File: config.mk
export PLATFORM = ihp-sg13g2
export DESIGN_NAME = adv_counter_core_flat
export DESIGN_NICKNAME = d
export VERILOG_FILES = /design/src/rtl/adv_counter_if.sv /design/src/rtl/adv_counter_core.sv /design/src/flat_wrapper.sv
export SDC_FILE = /design/constraint.sdc
export NUM_CORES = 1
export LEC_CHECK = 0
export BUFFER_PORTS_ARGS = -buffer_cell sg13g2_buf_4
export CAP_MARGIN = 25
export CELL_PAD_IN_SITES_DETAIL_PLACEMENT = 1
export CELL_PAD_IN_SITES_GLOBAL_PLACEMENT = 2
export CORE_ASPECT_RATIO = 0.9
export CORE_MARGIN = 20
export CORE_UTILIZATION = 35
export CTS_BUF_LIST = sg13g2_buf_8
export DETAILED_ROUTE_END_ITERATION = 10
export PLACE_DENSITY = 0.86
export SYNTH_ARGS = -nofsm -noshare
export SYNTH_HDL_FRONTEND = slang
export SYNTH_SLANG_ARGS = --single-unit
File: constraint.sdc
create_clock -name clk -period 3 [get_ports clk]
set_input_delay 0.45 -clock clk [delete_from_list [all_inputs] [get_ports clk]]
set_output_delay 0.45 -clock clk [all_outputs]
set_load 0.005 [all_outputs]
File: src/rtl/adv_counter_if.sv
// Bundles the digit-counter control inputs and the count/limit/pulse outputs
// so the counter core and its driver share one port list.
interface adv_counter_if #(
  parameter int DIGITS = 3
);
  logic [DIGITS-1:0]   step;
  logic                down;
  logic                carry_en;
  logic                limit_en;
  logic                limit_capture;
  logic                clear;
  logic [4*DIGITS-1:0] cnt_out;
  logic [4*DIGITS-1:0] limit_out;
  logic                overflow;
  logic                underflow;

  modport master (
    output step, down, carry_en, limit_en, limit_capture, clear,
    input  cnt_out, limit_out, overflow, underflow
  );

  modport slave (
    input  step, down, carry_en, limit_en, limit_capture, clear,
    output cnt_out, limit_out, overflow, underflow
  );
endinterface

File: src/rtl/adv_counter_core.sv
// Multi-digit counter of arbitrary radix. One held button owns the counter
// at a time, steps it once on press and then auto-repeats. Carries and
// borrows ripple upward within the cycle. A captured per-digit ceiling can
// replace RADIX-1 as the wrap point.
module adv_counter_core #(
  parameter int DIGITS       = 3,
  parameter int RADIX        = 10,
  parameter int REPEAT_DELAY = 16380,
  parameter int REPEAT_RATE  = 4096
) (
  input logic         clk,
  input logic         rst_n,
  adv_counter_if.slave bus
);

  localparam int TMAX = (REPEAT_DELAY > REPEAT_RATE) ? REPEAT_DELAY : REPEAT_RATE;
  localparam int TW   = $clog2(TMAX + 1);
  localparam int IW   = (DIGITS > 1) ? $clog2(DIGITS) : 1;
  localparam logic [3:0] TOP = 4'(RADIX - 1);

  typedef enum logic {S_IDLE, S_HOLD} state_t;

  state_t                 state_q, state_d;
  logic [DIGITS-1:0]      step_q, press;
  logic                   press_any, hold_bit, repeat_hit, ev;
  logic [IW-1:0]          press_idx, act_q, ev_idx;
  logic [TW-1:0]          timer_q;
  logic                   rep_q;
  logic [DIGITS-1:0][3:0] cnt_q, cnt_d, lim_q;
  logic                   ovf_q, unf_q, ovf_d, unf_d;
  logic                   carry, hit;
  logic [3:0]             ceil_v;

  assign bus.cnt_out   = cnt_q;
  assign bus.limit_out = lim_q;
  assign bus.overflow  = ovf_q;
  assign bus.underflow = unf_q;

  assign hold_bit   = bus.step[act_q];
  assign repeat_hit = rep_q ? (timer_q == TW'(REPEAT_RATE))
                            : (timer_q == TW'(REPEAT_DELAY));

  // New-press detection; the descending scan leaves the lowest index winning.
  always_comb begin
    // NOTE: every comb output gets a default first so no path infers a latch.
    press     = bus.step & ~step_q;
    press_any = 1'b0;
    press_idx = '0;
    for (int j = DIGITS - 1; j >= 0; j--) begin
      if (press[j]) begin
        press_any = 1'b1;
        press_idx = IW'(j);
      end
    end
  end

  // Hold FSM state register.
  always_ff @(posedge clk) begin
    // NOTE: sequential state uses non-blocking assignments so every register
    // samples pre-edge values regardless of block ordering.
    if (!rst_n) state_q <= S_IDLE;
    else        state_q <= state_d;
  end

  // Hold FSM next state: clear freezes the hold state.
  always_comb begin
    state_d = state_q;
    if (!bus.clear) begin
      case (state_q)
        S_IDLE: if (press_any) state_d = S_HOLD;
        S_HOLD: if (!hold_bit) state_d = S_IDLE;
        default: state_d = S_IDLE;
      endcase
    end
  end

  // Hold FSM output: step event on a fresh press or a repeat timer hit.
  always_comb begin
    ev     = 1'b0;
    ev_idx = act_q;
    if (!bus.clear) begin
      case (state_q)
        S_IDLE: if (press_any) begin
          ev     = 1'b1;
          ev_idx = press_idx;
        end
        S_HOLD: ev = hold_bit & repeat_hit;
        default: ev = 1'b0;
      endcase
    end
  end

  // Active digit, repeat timer and first-repeat/steady-rate phase.
  always_ff @(posedge clk) begin
    if (!rst_n) begin
      act_q   <= '0;
      timer_q <= '0;
      rep_q   <= 1'b0;
    end else if (bus.clear) begin
      timer_q <= '0;
    end else if (state_q == S_IDLE) begin
      if (press_any) begin
        act_q   <= press_idx;
        timer_q <= TW'(1);
        rep_q   <= 1'b0;
      end
    end else if (!hold_bit) begin
      timer_q <= '0;
    end else if (repeat_hit) begin
      timer_q <= TW'(1);
      rep_q   <= 1'b1;
    end else begin
      timer_q <= timer_q + 1'b1;
    end
  end

  // Digit stepping with combinational ripple carry/borrow from the event digit up.
  always_comb begin
    cnt_d  = cnt_q;
    carry  = 1'b0;
    hit    = 1'b0;
    ceil_v = TOP;
    for (int j = 0; j < DIGITS; j++) begin
      ceil_v = bus.limit_en ? lim_q[j] : TOP;
      hit    = (ev && (ev_idx == IW'(j))) || carry;
      carry  = 1'b0;
      if (hit) begin
        if (!bus.down) begin
          if (cnt_q[j] >= ceil_v) begin
            cnt_d[j] = 4'd0;
            carry    = bus.carry_en;
          end else begin
            cnt_d[j] = cnt_q[j] + 4'd1;
          end
        end else begin
          if (cnt_q[j] == 4'd0) begin
            cnt_d[j] = ceil_v;
            carry    = bus.carry_en;
          end else if (cnt_q[j] > ceil_v) begin
            cnt_d[j] = ceil_v;
          end else begin
            cnt_d[j] = cnt_q[j] - 4'd1;
          end
        end
      end
    end
    ovf_d = carry & ~bus.down;
    unf_d = carry & bus.down;
  end

  // Count, limit and pulse registers; capture always takes the pre-update count.
  always_ff @(posedge clk) begin
    if (!rst_n) begin
      step_q <= '0;
      cnt_q  <= '0;
      // NOTE: the limit bank is a handful of flops, so it is reset directly
      // to the full-range ceiling rather than left undefined like a RAM.
      lim_q  <= {DIGITS{TOP}};
      ovf_q  <= 1'b0;
      unf_q  <= 1'b0;
    end else begin
      step_q <= bus.step;
      if (bus.clear) begin
        cnt_q <= '0;
        ovf_q <= 1'b0;
        unf_q <= 1'b0;
      end else begin
        cnt_q <= cnt_d;
        ovf_q <= ovf_d;
        unf_q <= unf_d;
      end
      if (bus.limit_capture) lim_q <= cnt_q;
    end
  end

endmodule

File: src/flat_wrapper.sv
// flat-port wrapper written by rule: the top's interface ports become plain ports
module adv_counter_core_flat 
#(
  parameter int DIGITS       = 3,
  parameter int RADIX        = 10,
  parameter int REPEAT_DELAY = 16380,
  parameter int REPEAT_RATE  = 4096
)
  (clk, rst_n, bus_step, bus_down, bus_carry_en, bus_limit_en, bus_limit_capture, bus_clear, bus_cnt_out, bus_limit_out, bus_overflow, bus_underflow);
  adv_counter_if #(.DIGITS(DIGITS)) bus_i ();
  input logic clk;
  input logic rst_n;
  input wire logic [$bits(bus_i.step)-1:0] bus_step;
  input wire logic [$bits(bus_i.down)-1:0] bus_down;
  input wire logic [$bits(bus_i.carry_en)-1:0] bus_carry_en;
  input wire logic [$bits(bus_i.limit_en)-1:0] bus_limit_en;
  input wire logic [$bits(bus_i.limit_capture)-1:0] bus_limit_capture;
  input wire logic [$bits(bus_i.clear)-1:0] bus_clear;
  output wire logic [$bits(bus_i.cnt_out)-1:0] bus_cnt_out;
  output wire logic [$bits(bus_i.limit_out)-1:0] bus_limit_out;
  output wire logic [$bits(bus_i.overflow)-1:0] bus_overflow;
  output wire logic [$bits(bus_i.underflow)-1:0] bus_underflow;
  assign bus_i.step = bus_step;
  assign bus_i.down = bus_down;
  assign bus_i.carry_en = bus_carry_en;
  assign bus_i.limit_en = bus_limit_en;
  assign bus_i.limit_capture = bus_limit_capture;
  assign bus_i.clear = bus_clear;
  assign bus_cnt_out = bus_i.cnt_out;
  assign bus_limit_out = bus_i.limit_out;
  assign bus_overflow = bus_i.overflow;
  assign bus_underflow = bus_i.underflow;
  adv_counter_core #(.DIGITS(DIGITS), .RADIX(RADIX), .REPEAT_DELAY(REPEAT_DELAY), .REPEAT_RATE(REPEAT_RATE)) u_core (.clk(clk), .rst_n(rst_n), .bus(bus_i));
endmodule
==> flow_results.org, run 1 <==
** Status
- The run finished with clean final reports.

** Finish
- End-of-flow core utilization :: 0.414
- Leading cell type in the layout, fill and taps excluded :: sg13g2_nand2_1
- Count of antenna diodes in the layout :: 0
- Number of nets in the layout :: 574
- In the layout the commonest cells are sg13g2_nand2_1 (50), sg13g2_nor2_1 (49), sg13g2_dfrbpq_1 (47), sg13g2_tiehi (47), sg13g2_o21ai_1 (43).
- Filler Cell Count :: 1,332
- The finished layout holds 563 standard cells, fillers aside.
- Post-synthesis to final-layout area growth :: 14.4%
- In the final layout, the share of cells above drive strength 1 is 0.101.

** Pwr
- Post-layout total power :: 1.43 mW
- For this design the ratio of total power to cell area is 194 nW/um^2.
- Worst-case vdd ir drop :: just over 6000 uV
- For this design the static power due to leakage is 621 nW.

** Placed design
- At the end of routability-driven placement, the weighted congestion stood at around 0.49.
- In this run, placement finished with an instance count of 553.
- Number of port buffers :: 35
- Post-DP HPWL :: 11,300 um

** STA
- Setup repair after global routing left no endpoint under its margin.
- The hold violation count in the final report was 0.
- In the finished design, the share of the clock period the worst path needs comes to 0.666.
- Headroom to the max-slew limit came out at 0.853.
- The worst path needs 2.00 ns of the cycle, external delays included.
- Max-fanout violation count :: 0
- Clock skew on the completed layout was measured at around 0.0048 ns.
- Setup violation total in the final timing report :: 0
- Worst Hold Margin :: around 0.32 ns
- The number of pins exceeding their max-slew limit in the final report is 0.
- In the final timing run, aggregate negative setup slack is 0 ns.
- For the pin with the worst max-slew slack, the measured transition is around 0.37 ns.
- Maximum clock frequency :: 500 MHz

** Global route
- After global routing the overflow that remains totals 0.
- Initial antenna violation count :: 0
- GR Util All Layers :: 0.0640
- Largest net degree at the start of global routing :: 9
- The number of global-route vias before repair was 3,572.
- The first global-routing pass estimated 23,300 um of wire.

** Detailed routing
- The pre-antenna-repair detailed-routing pass consisted of 4 iterations.
- DRC violation total after the first TritonRoute iteration :: 117
- The routed layout has 3,413 vias.
- In the routed design, unresolved DRC markers number 0.
- Final antenna-violating net count :: 0
- Routed wire length per instance :: between 20 and 30 um
- In the routed layout, each cell is associated on average with a via count of 6.06.
- The routed design has around 14,000 um of wire.

** Worst setup path
- Data arrives at the worst endpoint at 2.05 ns.
- Worst reg2reg path depth :: 10
- The worst register-to-register path ends at u_core.bus.overflow.
- Startpoint kind of the worst setup timing path :: input pin
- Setup Crit Path Kind :: input pin to flop
- Along the worst path, the maximum fanout reaches 8.
- In this run the critical register-to-register path is launched from u_core.bus.cnt_out[5].
- Worst path required time :: between 3 and 4 ns
- Worst Setup End Kind :: flop
- Across all register-to-register paths, the minimum setup slack is between 1 and 1.5 ns.

** Worst hold path
- The path with the worst hold slack has its endpoint at u_core.timer_q[1].
- In this run the worst hold path is classified as flop to flop.
- The startpoint identified for the worst hold timing path is u_core.timer_q[1].
- Hold depth :: 2

** Synth
- Dominant synthesized flop cell :: sg13g2_dfrbpq_1
- Xor/xnor share of the synthesized area :: 0.0498
- Of the total synthesized cell area, the portion taken by AND, OR, NAND and NOR gates is 0.333.
- Sequential share of the synthesized area :: 0.359
- Mean Syn Cell Area :: 13.4 um^2
- Synth Register Bits :: 47
- The synthesized netlist contains 37 unique library cells.
- For this run, the number of Yosys warnings is 1.
- The complex-gate fraction of the synthesized area was 0.171.
- Of the post-synthesis cell area, the part taken by muxes is 0.0113.
- The cell count after synthesis came out at 478.
- Netlist area before placement :: about 6400 um^2
- Largest family of logic cells by synthesized area :: simple AND/OR/NAND/NOR gates

** Clocking
- Count of hold-fix buffers inserted at cts :: 0
- # H-tree levels :: 3
- TritonCTS created 9 clock buffers.
- CTS clk-pin slew, worst paths :: ~0.03 ns
- The tree is rooted in a sg13g2_buf_8.
- At the later pin of the worst-skew pair, clock insertion delay measures 0.18 ns.
- Number of sinks on the clock net :: 47
- The longest clock path from root to sink contains 2 buffers.
- Post-CTS repair changed the size of 0 cells.
- Clock tree from TritonCTS :: built
- Number of setup buffers added after CTS :: 0

** Die
- The initial utilization of the core area, before any placement, comes to 0.362.
- For this floorplan the total number of well-tap instances is 0.
- Row generation in the floorplan step produced 33 rows.
- Core Area :: 17,700 um^2
- The floorplan step defined a die boundary enclosing between 30,000 and 40,000 um^2.
- Die span in y :: approximately 170 um
- Total I/O pin count :: 36
- Floorplan die width :: 183 um

** Job
- Max-cap violations in this run came to 0.
worst max-delay path, cell delays in order:
cell             delay [ns]
sg13g2_buf_4           0.08
sg13g2_buf_1           0.14
sg13g2_buf_1           0.19
sg13g2_nand3b_1        0.19
sg13g2_and2_1          0.13
sg13g2_a221oi_1        0.25
sg13g2_nor3_2          0.12
sg13g2_nor2b_2         0.14
sg13g2_a221oi_1        0.18
sg13g2_nand3b_1        0.11
sg13g2_a21oi_1         0.07
stage by stage:
step           setup WS [ns]  area [um^2]
6_report                1.00         7340
5_1_grt                0.924         7340
4_1_cts                 1.02         7340
3_5_place_dp           0.840         7120
3_3_place_gp           0.927         7120
2_1_floorplan           1.32         6750
layer usage:
layer | wire, um | vias up | global-route usage
Metal5 | 0 | - | 0
Metal4 | 325 | 0 | 0.00103
Metal3 | 6030 | 61 | 0.0955
Metal2 | 7930 | 1556 | 0.168
Metal1 | - | 1796 | -
cells in the mapped netlist (5+ instances only):
| cell | count | area, um^2 |
|---|---|---|
| sg13g2_a21oi_1 | 33 | 299 |
| sg13g2_nor3_1 | 7 | 63.5 |
| sg13g2_o21ai_1 | 43 | 390 |
| sg13g2_buf_4 | 7 | 102 |
| sg13g2_nor3_2 | 5 | 81.6 |
| sg13g2_nand2_1 | 50 | 363 |
| sg13g2_nor2_1 | 49 | 356 |
| sg13g2_nand3_1 | 20 | 181 |
| sg13g2_a22oi_1 | 13 | 141 |
| sg13g2_xor2_1 | 7 | 102 |
| sg13g2_nand4_1 | 10 | 109 |
| sg13g2_or2_1 | 8 | 72.6 |
| sg13g2_inv_1 | 26 | 142 |
| sg13g2_buf_1 | 21 | 152 |
| sg13g2_dfrbpq_1 | 47 | 2300 |
| sg13g2_and2_1 | 20 | 181 |
| sg13g2_nand3b_1 | 9 | 114 |
| sg13g2_nor4_1 | 6 | 65.3 |
| sg13g2_xnor2_1 | 15 | 218 |
| sg13g2_nor2b_1 | 15 | 136 |
| sg13g2_nand2b_1 | 21 | 191 |
| sg13g2_a21o_1 | 6 | 76.2 |
| sg13g2_a221oi_1 | 12 | 174 |
worst max-delay path by stage:
stage	slack (ns)	cells after the start	start	end
after floorplan	1.32	9	bus_limit_en	u_core.bus.cnt_out[1]
after global placement	0.93	10	bus_limit_en	u_core.bus.overflow
after detailed placement	0.84	11	bus_limit_en	u_core.bus.cnt_out[9]
after CTS	1.02	11	bus_limit_en	u_core.bus.cnt_out[9]
after global routing	0.92	11	bus_limit_en	u_core.bus.cnt_out[9]
final	1.00	11	bus_limit_en	u_core.bus.cnt_out[9]
power by group:
group / total (mW) / switching (mW) / internal (mW)
Clock: 0.399 / 0.176 / 0.222
Combinational: 0.153 / 0.0916 / 0.0610
Sequential: 0.874 / 0.0130 / 0.861
layout make-up:
cell class	instances	area, um^2	area share
multi-input cells	370	3630	0.494
tie cells	47	341	0.0465
flip-flops and latches	47	2300	0.314
repair buffers	63	711	0.0969
clock inverters	1	5.44	0.000742
clock buffers	9	212	0.0289
inverters	26	142	0.0193
logic make-up (layout without fill, tap and decap cells):
logic type / count (synthesis) / count (layout)
simple gates: 236 / 236
compound gates: 108 / 108
buf+inv: 60 / 99
flops: 47 / 47
xor+xnor: 22 / 22
mux: 4 / 4
other cells: 1 / 47
flip-flops by register name, summed over array words and instances (netlist names):
signal	count
u_core.bus.limit_out	12
u_core.rep_q	1
u_core.state_q	1
u_core.bus.underflow	1
u_core.act_q	2
u_core.step_q	3
u_core.bus.cnt_out	12
u_core.bus.overflow	1
u_core.timer_q	14
(Power assumes the default switching activity.)
==> inputs of run 2 (changes only) <==
ABC_AREA = 1   (was default)
CORE_UTILIZATION = 34   (was 35)
PLACE_DENSITY = 0.9   (was 0.86)
clock period = 1.6 ns   (was 3 ns; I/O delays follow)
==> flow_results.org, run 2 <==
** Finish
- Filler Cell Count :: 1,208 (-9.3%)
- Commonest cells after routing, fill and taps aside :: sg13g2_nand2_1 (89), sg13g2_inv_1 (55), sg13g2_nor2_1 (50), sg13g2_dfrbpq_1 (47), sg13g2_tiehi (47)
- Multi-input logic area :: 2830 um^2 (-22%)
- Number of nets in the layout :: 564 (-1.7%)
- The number of diodes came to 0 (unchanged).
- The cell area after layout was 6760 um^2 (-7.9%).
- Ratio of cells with drive above 1 in the final layout :: 0.121 (+0.0199)
- Seq. cell area :: 2300 um^2 (unchanged)
- Leaving out fill and tap cells, the most frequent cell in the layout is sg13g2_nand2_1.
- u_core.timer_q holds more flip-flops than any other register.
- Compared with the post-synthesis result, the final layout area differs by 20.8%.
- Max FFs per register :: 14 (unchanged)
- Number of non-filler instances in the completed layout :: 553 (-1.8%)
- End-of-flow core utilization :: 0.428 (+0.0137)

** Placed design
- Worst Setup Slack post-DPL :: -0.00996 ns (-0.850 ns)
- Post-DP HPWL :: 9900 um (-12%)
- The count of placed standard cells including taps is 541 (-2.2%).
- Final weighted congestion in routability-driven placement :: 0.483 (-1.6%)
- Number of port buffers :: 35 (unchanged)
- The cell area after placement was 6520 um^2 (-8.5%).

** STA
- The post-route worst hold slack came to 0.214 ns (-0.106 ns).
- The slack of the critical path is 0.139 ns (-0.863 ns).
- The max-fanout violation count is 0 (unchanged).
- Of the available clock period, the critical path in the final layout requires 0.913.
- The max-slew headroom at the worst pin was 0.894 (+0.0405).
- Static timing analysis puts the maximum clock frequency at 684 MHz.
- The hold violation count in the final report came to 0 (unchanged).
- Actual slew at the worst max-slew pin :: 0.267 ns (-0.101 ns)
- Setup violation total in the final timing report :: 0 (unchanged)
- Final number of max-transition violations :: 0 (unchanged)
- Fin Clk Skew :: 0.00288 ns (-0.00190 ns)
- The worst path in the final design needs a cycle of 1.46 ns, including I/O delays and setup.
- The total negative slack for setup checks was 0 ns (unchanged).

** Worst setup path
- STA classifies the critical path startpoint as a flop.
- The most numerous cell type found on the critical path is sg13g2_a21oi_1.
- Worst path required time :: 1.65 ns (-1.40 ns)
- The worst setup path is captured at a flop.
- The slowest stage of the critical path is the sg13g2_dfrbpq_1 cell.
- Traced cell by cell, the critical path runs through o21ai_1, nand3_1, nand2_1, and3_1, nand2_2, nor3_2, inv_1, a21oi_1, a21oi_1, nor2_1.
- The data arrival time of the critical path was 1.52 ns (-0.53 ns).
- The largest incremental delay on the critical path came to 0.20 ns (-0.05 ns).
- Largest fanout on the critical path :: 5 (-3)
- The worst setup path is of the flop to flop kind.

** Status
- Run status :: completed

** Die
- Total number of placement rows :: 31 (-6.1%)
- The area inside the core boundary was 15,800 um^2 (-11%).
- The number of top-level pins is 36 (unchanged).
- Die span in y :: 162 um (-4.0%)
- Floorplan die width :: 175 um (-4.1%)
- Tapcells inserted :: 0 (unchanged)
- Overall die area :: 28,300 um^2 (-7.9%)
- The initial cell density of the core came to 0.354 (-0.00786).

** Global route
- The total global-route track usage came to 0.0606 (-0.00342).
- The sum of overflow across all layers after global routing came to 0 (unchanged).
- The number of antenna violations at the first check in global routing came to 0 (unchanged).
- Largest net degree at the start of global routing :: 9 (unchanged)
- The number of global-route vias before repair was 3,175 (-11%).
- The wire length of the first global-routing pass was 19,800 um (-15%).

** Detailed routing
- Metal3 wire length :: 5510 um (-8.7%)
- The sum of routed wire length over all layers is 12,200 um (-14%).
- Via count :: 2,967 (-13%)
- After detailed routing, no signal wire sits above Metal4.
- DR pass1 iterations :: 4 (unchanged)
- Total length of routed Metal4 wires :: 108 um (-67%)
- Routed wire length per instance :: 22.1 um (-13%)
- The routed via count divided by cell count is 5.37 (-11%).
- DRC violation total after the first TritonRoute iteration :: 110 (-6.0%)
- The detailed-routing wirelength on Metal2 came to 6630 um (-16%).
- The number of antenna-violating nets in the routed design is 0 (unchanged).
- The number of remaining DRC errors is 0 (unchanged).

** Synth
- The commonest cells after synthesis are sg13g2_nand2_1 (91), sg13g2_inv_1 (55), sg13g2_nor2_1 (51).
- The share of synthesized area occupied by flip-flops and latches was 0.411 (+0.0525).
- Post-synth top area cell :: sg13g2_dfrbpq_1
- By area, the combinational part of the netlist is dominated by simple AND/OR/NAND/NOR gates.
- The share of the synthesized area in the top cell type was 0.411 (+0.0525).
- The number of instances in the synthesized netlist was 441 (-7.7%).
- The xor-xnor portion of the synthesized cell area came to 0.0233 (-0.0264).
- The complex-gate fraction of the synthesized area was 0.123 (-0.0479).
- The distinct cell type count of the synthesized netlist came to 25 (-32%).
- Multiplexer share of the synthesized area :: 0 (-0.0113)
- Top area cells in the synthesized netlist :: sg13g2_dfrbpq_1 (41%), sg13g2_nand2_1 (12%), sg13g2_nor2_1 (6.6%)
- Synth Register Bits :: 47 (unchanged)
- Synth warn :: 1 (unchanged)
- Simple-gate share of the synthesized area :: 0.358 (+0.0250)
- The most used flip-flop cell after synthesis is sg13g2_dfrbpq_1.
- The average cell area after synthesis came to 12.7 um^2 (-5.4%).
- Most frequent cell after synthesis :: sg13g2_nand2_1
- Netlist area before placement :: 5600 um^2 (-13%)

** Clocking
- Num CTS Buffers :: 9 (unchanged)
- The number of sinks handled by clock tree synthesis came to 47 (unchanged).
- The tree is rooted in a sg13g2_buf_8.
- The deepest clock path buffer count came to 2 (unchanged).
- # H-tree levels :: 3 (unchanged)
- Clock insertion delay at the later pin of the skew report :: 0.18 ns (about the same)
- Count of hold-fix buffers inserted at cts :: 0 (unchanged)
- CTS clk-pin slew, worst paths :: 0.03 ns (about the same)
- Clock tree from TritonCTS :: built

** Pwr
- The ratio of total power to cell area was 400 nW/um^2 (+110%).
- The maximum ir drop on the vdd rail is 4790 uV (-21%).
- The sum of internal, switching and leakage power was 2.71 mW (+90%).
- The leakage component of the power came to 536 nW (-14%).

** Job
- Max-capacitance violation count :: 0 (unchanged)

** Worst hold path
- In this run the worst hold path is classified as input pin to flop.
## run 2: cell count changes after synthesis, moves of 9 or more
cell	change
sg13g2_a221oi_1	-12
sg13g2_inv_1	+29
sg13g2_nor3_1	+10
sg13g2_nand2_2	+9
sg13g2_o21ai_1	-10
sg13g2_buf_1	-13
sg13g2_nand2_1	+41
sg13g2_nand2b_1	-19
sg13g2_and2_1	-17
sg13g2_a22oi_1	-9
sg13g2_nand3_1	+15
## run 2: layout make-up
type | count | area share
Multi-Input combinational cell | 326 | 0.419
Inverter | 57 | 0.0467
Tie cell | 47 | 0.0504
Clock inverter | 1 | 0.000805
Sequential cell | 47 | 0.340
Clock buffer | 9 | 0.0314
Timing Repair Buffer | 66 | 0.111
## run 2: routing by layer
metal,up-vias,GRT usage
Metal5,-,0
Metal4,0,0
Metal3,25,0.101
Metal2,1287,0.147
Metal1,1655,-
## run 2: kinds of logic (layout without fill, tap and decap cells)
kind of cell	count (synthesis)	in the layout
simple gates	242	242
compound gates	75	75
buf+inv	67	133
flops	47	47
xor+xnor	9	9
other cells	1	47
## run 2: timing repair
| item | 4_1_cts | 5_1_grt |
|---|---|---|
| endpoints found under the hold margin | 0 | 0 |
| endpoints found under the setup margin | 0 | 11 |
| gates resized for setup | 0 | 5 |
| setup buffers | 0 | 2 |
## run 2: final timing paths
| path | from | endpoint | slack [ns] | depth (start not counted) |
|---|---|---|---|---|
| max | u_core.act_q[0] | u_core.bus.cnt_out[0] | 0.14 | 10 |
| min | bus_step[2] | u_core.step_q[2] | 0.21 | 3 |
| max reg2reg | u_core.act_q[0] | u_core.bus.cnt_out[0] | 0.14 | 10 |
| min reg2reg | u_core.timer_q[4] | u_core.timer_q[4] | 0.32 | 2 |
## run 2: critical path, delay by kind of cell, from the launching register on
| family | cells | cell delay, ns |
|---|---|---|
| AND/OR/NAND/NOR | 6 | 0.73 |
| AO/OA/AOI/OAI | 3 | 0.27 |
| flip-flops | 1 | 0.20 |
| buffers and inverters | 1 | 0.14 |
## run 2: power breakdown
part,switching (mW),internal [mW]
logic,0.190,0.126
registers,0.0293,1.63
clock network,0.315,0.416
total,0.534,2.17
==> inputs of run 3 (changes only) <==
ABC_CLOCK_PERIOD_IN_PS = 1600   (was default)
CTS_BUF_LIST = sg13g2_buf_4   (was sg13g2_buf_8)
PLACE_DENSITY = default   (was 0.9)
PLACE_DENSITY_LB_ADDON = 0.12   (was default)
==> flow_results.org, run 3 (synthesis gave the netlist of run 2 again) <==
** Detailed routing
- DR pass1 iterations :: 4 (unchanged)
- Wire length on Metal2 :: 6570 um (-0.92%)
- The detailed-routed wire length on Metal4 was 18 um (-83%).
- Vias/cell :: 5.38 (+0.28%)
- The number of DRC markers in iteration 0 came to 103 (-6.4%).
- The number of antenna-violating nets in the routed design was 0 (unchanged).
- The post-detailed-route wirelength per cell came to 23.0 um (+3.9%).
- The count of vias placed by the detailed router was 3,013 (+1.6%).
- The number of remaining DRC errors was 0 (unchanged).
- Metal3 wire length :: 6300 um (+14%)
- The sum of routed wire length over all layers is 12,900 um (+5.2%).

** Clocking
- The H-tree depth is 3 (unchanged).
- Clock insertion delay at the later pin of the skew report :: 0.24 ns (+0.06 ns)
- Num CTS Buffers :: 9 (unchanged)
- TritonCTS built the clock tree.
- Count of hold-fix buffers inserted at cts :: 0 (unchanged)
- Number of sinks on the clock net :: 47 (unchanged)
- The deepest clock path buffer count was 2 (unchanged).
- The root buffer cell chosen for the clock tree is sg13g2_buf_4.
- CTS clk-pin slew, worst paths :: 0.05 ns (+0.02 ns)

** STA
- The post-layout minimum cycle time came to 1.45 ns (-0.0115 ns).
- Setup repair after global routing missed its margin :: false
- Max-fanout violation count :: 0 (unchanged)
- Maximum clock frequency :: 690 MHz (+0.80%)
- Final-report hold violation count :: 0 (unchanged)
- The total negative slack for setup checks is 0 ns (unchanged).
- The fraction of the cycle the final worst path needs is 0.906 (-0.00721).
- The final count of negative-setup-slack endpoints came to 0 (unchanged).
- The transition time of the tightest slew-check pin is 0.252 ns (-0.0146 ns).
- Fin Clk Skew :: 0.00784 ns (+0.00496 ns)
- The number of pins exceeding their max-slew limit in the final report was 0 (unchanged).
- Rel. slew slack :: 0.899 (+0.00581)

** Die
- The number of top-level pins was 36 (unchanged).
- Core Area :: 15,800 um^2 (unchanged)
- The overall die height was 162 um (unchanged).
- The initial cell density of the core was 0.354 (unchanged).
- Floorplan die width :: 175 um (unchanged)
- The number of placement rows was 31 (unchanged).
- Overall die area :: 28,300 um^2 (unchanged)
- The inserted tap cell count came to 0 (unchanged).

** Global route
- Wire length of the first global-routing pass :: 20,600 um (+4.1%)
- Global-route Metal3 utilization :: 0.110 (+0.00891)
- Initial antenna violation count :: 0 (unchanged)
- In this run the most used layer during global routing was Metal2.
- Largest net degree at the start of global routing :: 9 (unchanged)
- GR Util All Layers :: 0.0634 (+0.00279)
- Metal4 capacity usage during global routing :: 0 (unchanged)
- Grt total ovfl :: 0 (unchanged)
- Vias in the first global route :: 3,269 (+3.0%)
- GR Util Metal2 :: 0.148 (+0.00113)

** Pwr
- Leakage :: 533 nW (-0.52%)
- The internal power contribution is 1.96 mW (-9.6%).
- Relative contribution of the clock network to total power :: 0.206 (-0.064)
- The portion of total power attributed to sequential cells came to 0.663 (+0.050).
- The fraction of power consumed by combinational cells is 0.131 (+0.014).
- Worst-case vdd ir drop :: 8530 uV (+78%)
- Switching fraction of total power :: 0.211 (+0.0131)
- The ratio of total power to cell area came to 367 nW/um^2 (-8.3%).
- Sw power :: 0.524 mW (-2.0%)

** Finish
- The number of flip-flops in the largest register is 14 (unchanged).
- Leading cell type in the layout, fill and taps excluded :: sg13g2_nand2_1
- Commonest cells after routing, fill and taps aside :: sg13g2_nand2_1 (86), sg13g2_inv_1 (55), sg13g2_nor2_1 (47), sg13g2_tiehi (47), sg13g2_dfrbpq_1 (46)
- Multi-input logic area :: 2870 um^2 (+1.2%)
- Filler Cell Count :: 1,217 (+0.75%)
- Largest register by flop count :: u_core.timer_q
- The net total in the final layout came to 571 (+1.2%).
- The register area was 2300 um^2 (about the same).
- The fraction of final layout cells with drive strength greater than 1 is 0.139 (+0.0181).
- Fin area :: 6780 um^2 (+0.21%)
- Compared with the post-synthesis result, the final layout area differs by 21.1%.
- Count of antenna diodes in the layout :: 0 (unchanged)

** Status
- Run status :: completed

** Worst setup path
- The data arrival time of the critical path was 1.58 ns (+0.06 ns).
- Largest fanout on the critical path :: 6 (+1)
- STA classifies the critical path startpoint as a flop.
- Worst path required time :: 1.73 ns (+0.08 ns)
- The worst setup path is captured at a flop.
- Setup Crit Path Kind :: flop to flop

** Job
- The count of max-cap constraint violations is 0 (unchanged).

** Placed design
- The weighted congestion reported at the end of routability-driven placement was 0.476 (-1.6%).
- The final HPWL from detailed placement was 10,400 um (+5.0%).
- Area after DPL :: 6560 um^2 (+0.70%)
- The quantity of I/O buffers inserted on ports was 35 (unchanged).

** Worst hold path
- In this run the worst hold path is classified as input pin to flop.
## run 3: changes by cell type in the layout (fill, tap and decap cells not counted)
cell,delta
sg13g2_buf_8,-9
sg13g2_nor4_2,+1
sg13g2_nand2_1,-3
sg13g2_nor2_1,-3
sg13g2_nand2_2,+3
sg13g2_buf_1,+4
sg13g2_nor4_1,-1
sg13g2_dfrbpq_2,+1
sg13g2_buf_2,+2
sg13g2_dfrbpq_1,-1
sg13g2_buf_4,+10
sg13g2_nor2_2,+3
## run 3: worst max-delay path, cell delays in order (launching register included)
cell,delay (ns)
sg13g2_dfrbpq_1,0.27
sg13g2_inv_1,0.10
sg13g2_a21oi_1,0.15
sg13g2_nor3_1,0.09
sg13g2_nand2_1,0.05
sg13g2_nand3_1,0.13
sg13g2_nor2_1,0.16
sg13g2_a21oi_1,0.11
sg13g2_nor2_1,0.08
sg13g2_a21oi_1,0.06
sg13g2_nand2_1,0.06
sg13g2_nor2b_1,0.09
## run 3: metal layers
layer,vias up,part of all wire
Metal5,-,0
Metal3,8,0.49
Metal2,1349,0.51
Metal1,1656,-
Metal4,0,0.0014
## run 3: stage by stage
| stage | utilization | power (mW) | std cells | hold slack, ns | setup slack [ns] |
|---|---|---|---|---|---|
| after floorplan | - | 1.87 | 487 | 0.275 | 0.285 |
| after global placement | 0.415 | 1.99 | 546 | 0.296 | 0.0469 |
| after detailed placement | 0.415 | 1.99 | 546 | 0.309 | 0.0322 |
| after CTS | 0.424 | 2.51 | 556 | 0.134 | 0.0535 |
| after global routing | 0.429 | 2.60 | 560 | 0.122 | 0.00329 |
| final | 0.429 | 2.49 | 560 | 0.144 | 0.150 |
## run 3: worst paths after layout
check                                from                       to  slack, ns  cells after the start
hold reg to reg   u_core.bus.limit_out[8]  u_core.bus.limit_out[8]       0.32                      2
setup reg to reg    u_core.bus.cnt_out[9]    u_core.bus.cnt_out[8]       0.15                     11
hold / removal                bus_step[2]         u_core.step_q[2]       0.14                      3
setup / recovery    u_core.bus.cnt_out[9]    u_core.bus.cnt_out[8]       0.15                     11
## run 3: timing repair
item                                    in CTS  in global routing
gates resized for setup                      0                 13
setup buffers                                0                  4
endpoints found under the setup margin       0                 14
## run 3: power by group through the flow
stage	Sequential (mW)	Combinational [mW]	Clock, mW
floorplan	1.67	0.201	0
global placement	1.67	0.315	0
detailed placement	1.67	0.320	0
CTS	1.65	0.321	0.537
global route	1.65	0.367	0.581
finish	1.65	0.325	0.513
## run 3: area by class of cell
cell class              instances  area share
flip-flops and latches         47       0.340
repair buffers                 73       0.120
multi-input cells             326       0.423
inverters                      57      0.0466
tie cells                      47      0.0503
clock inverters                 1    0.000803
clock buffers                   9      0.0193
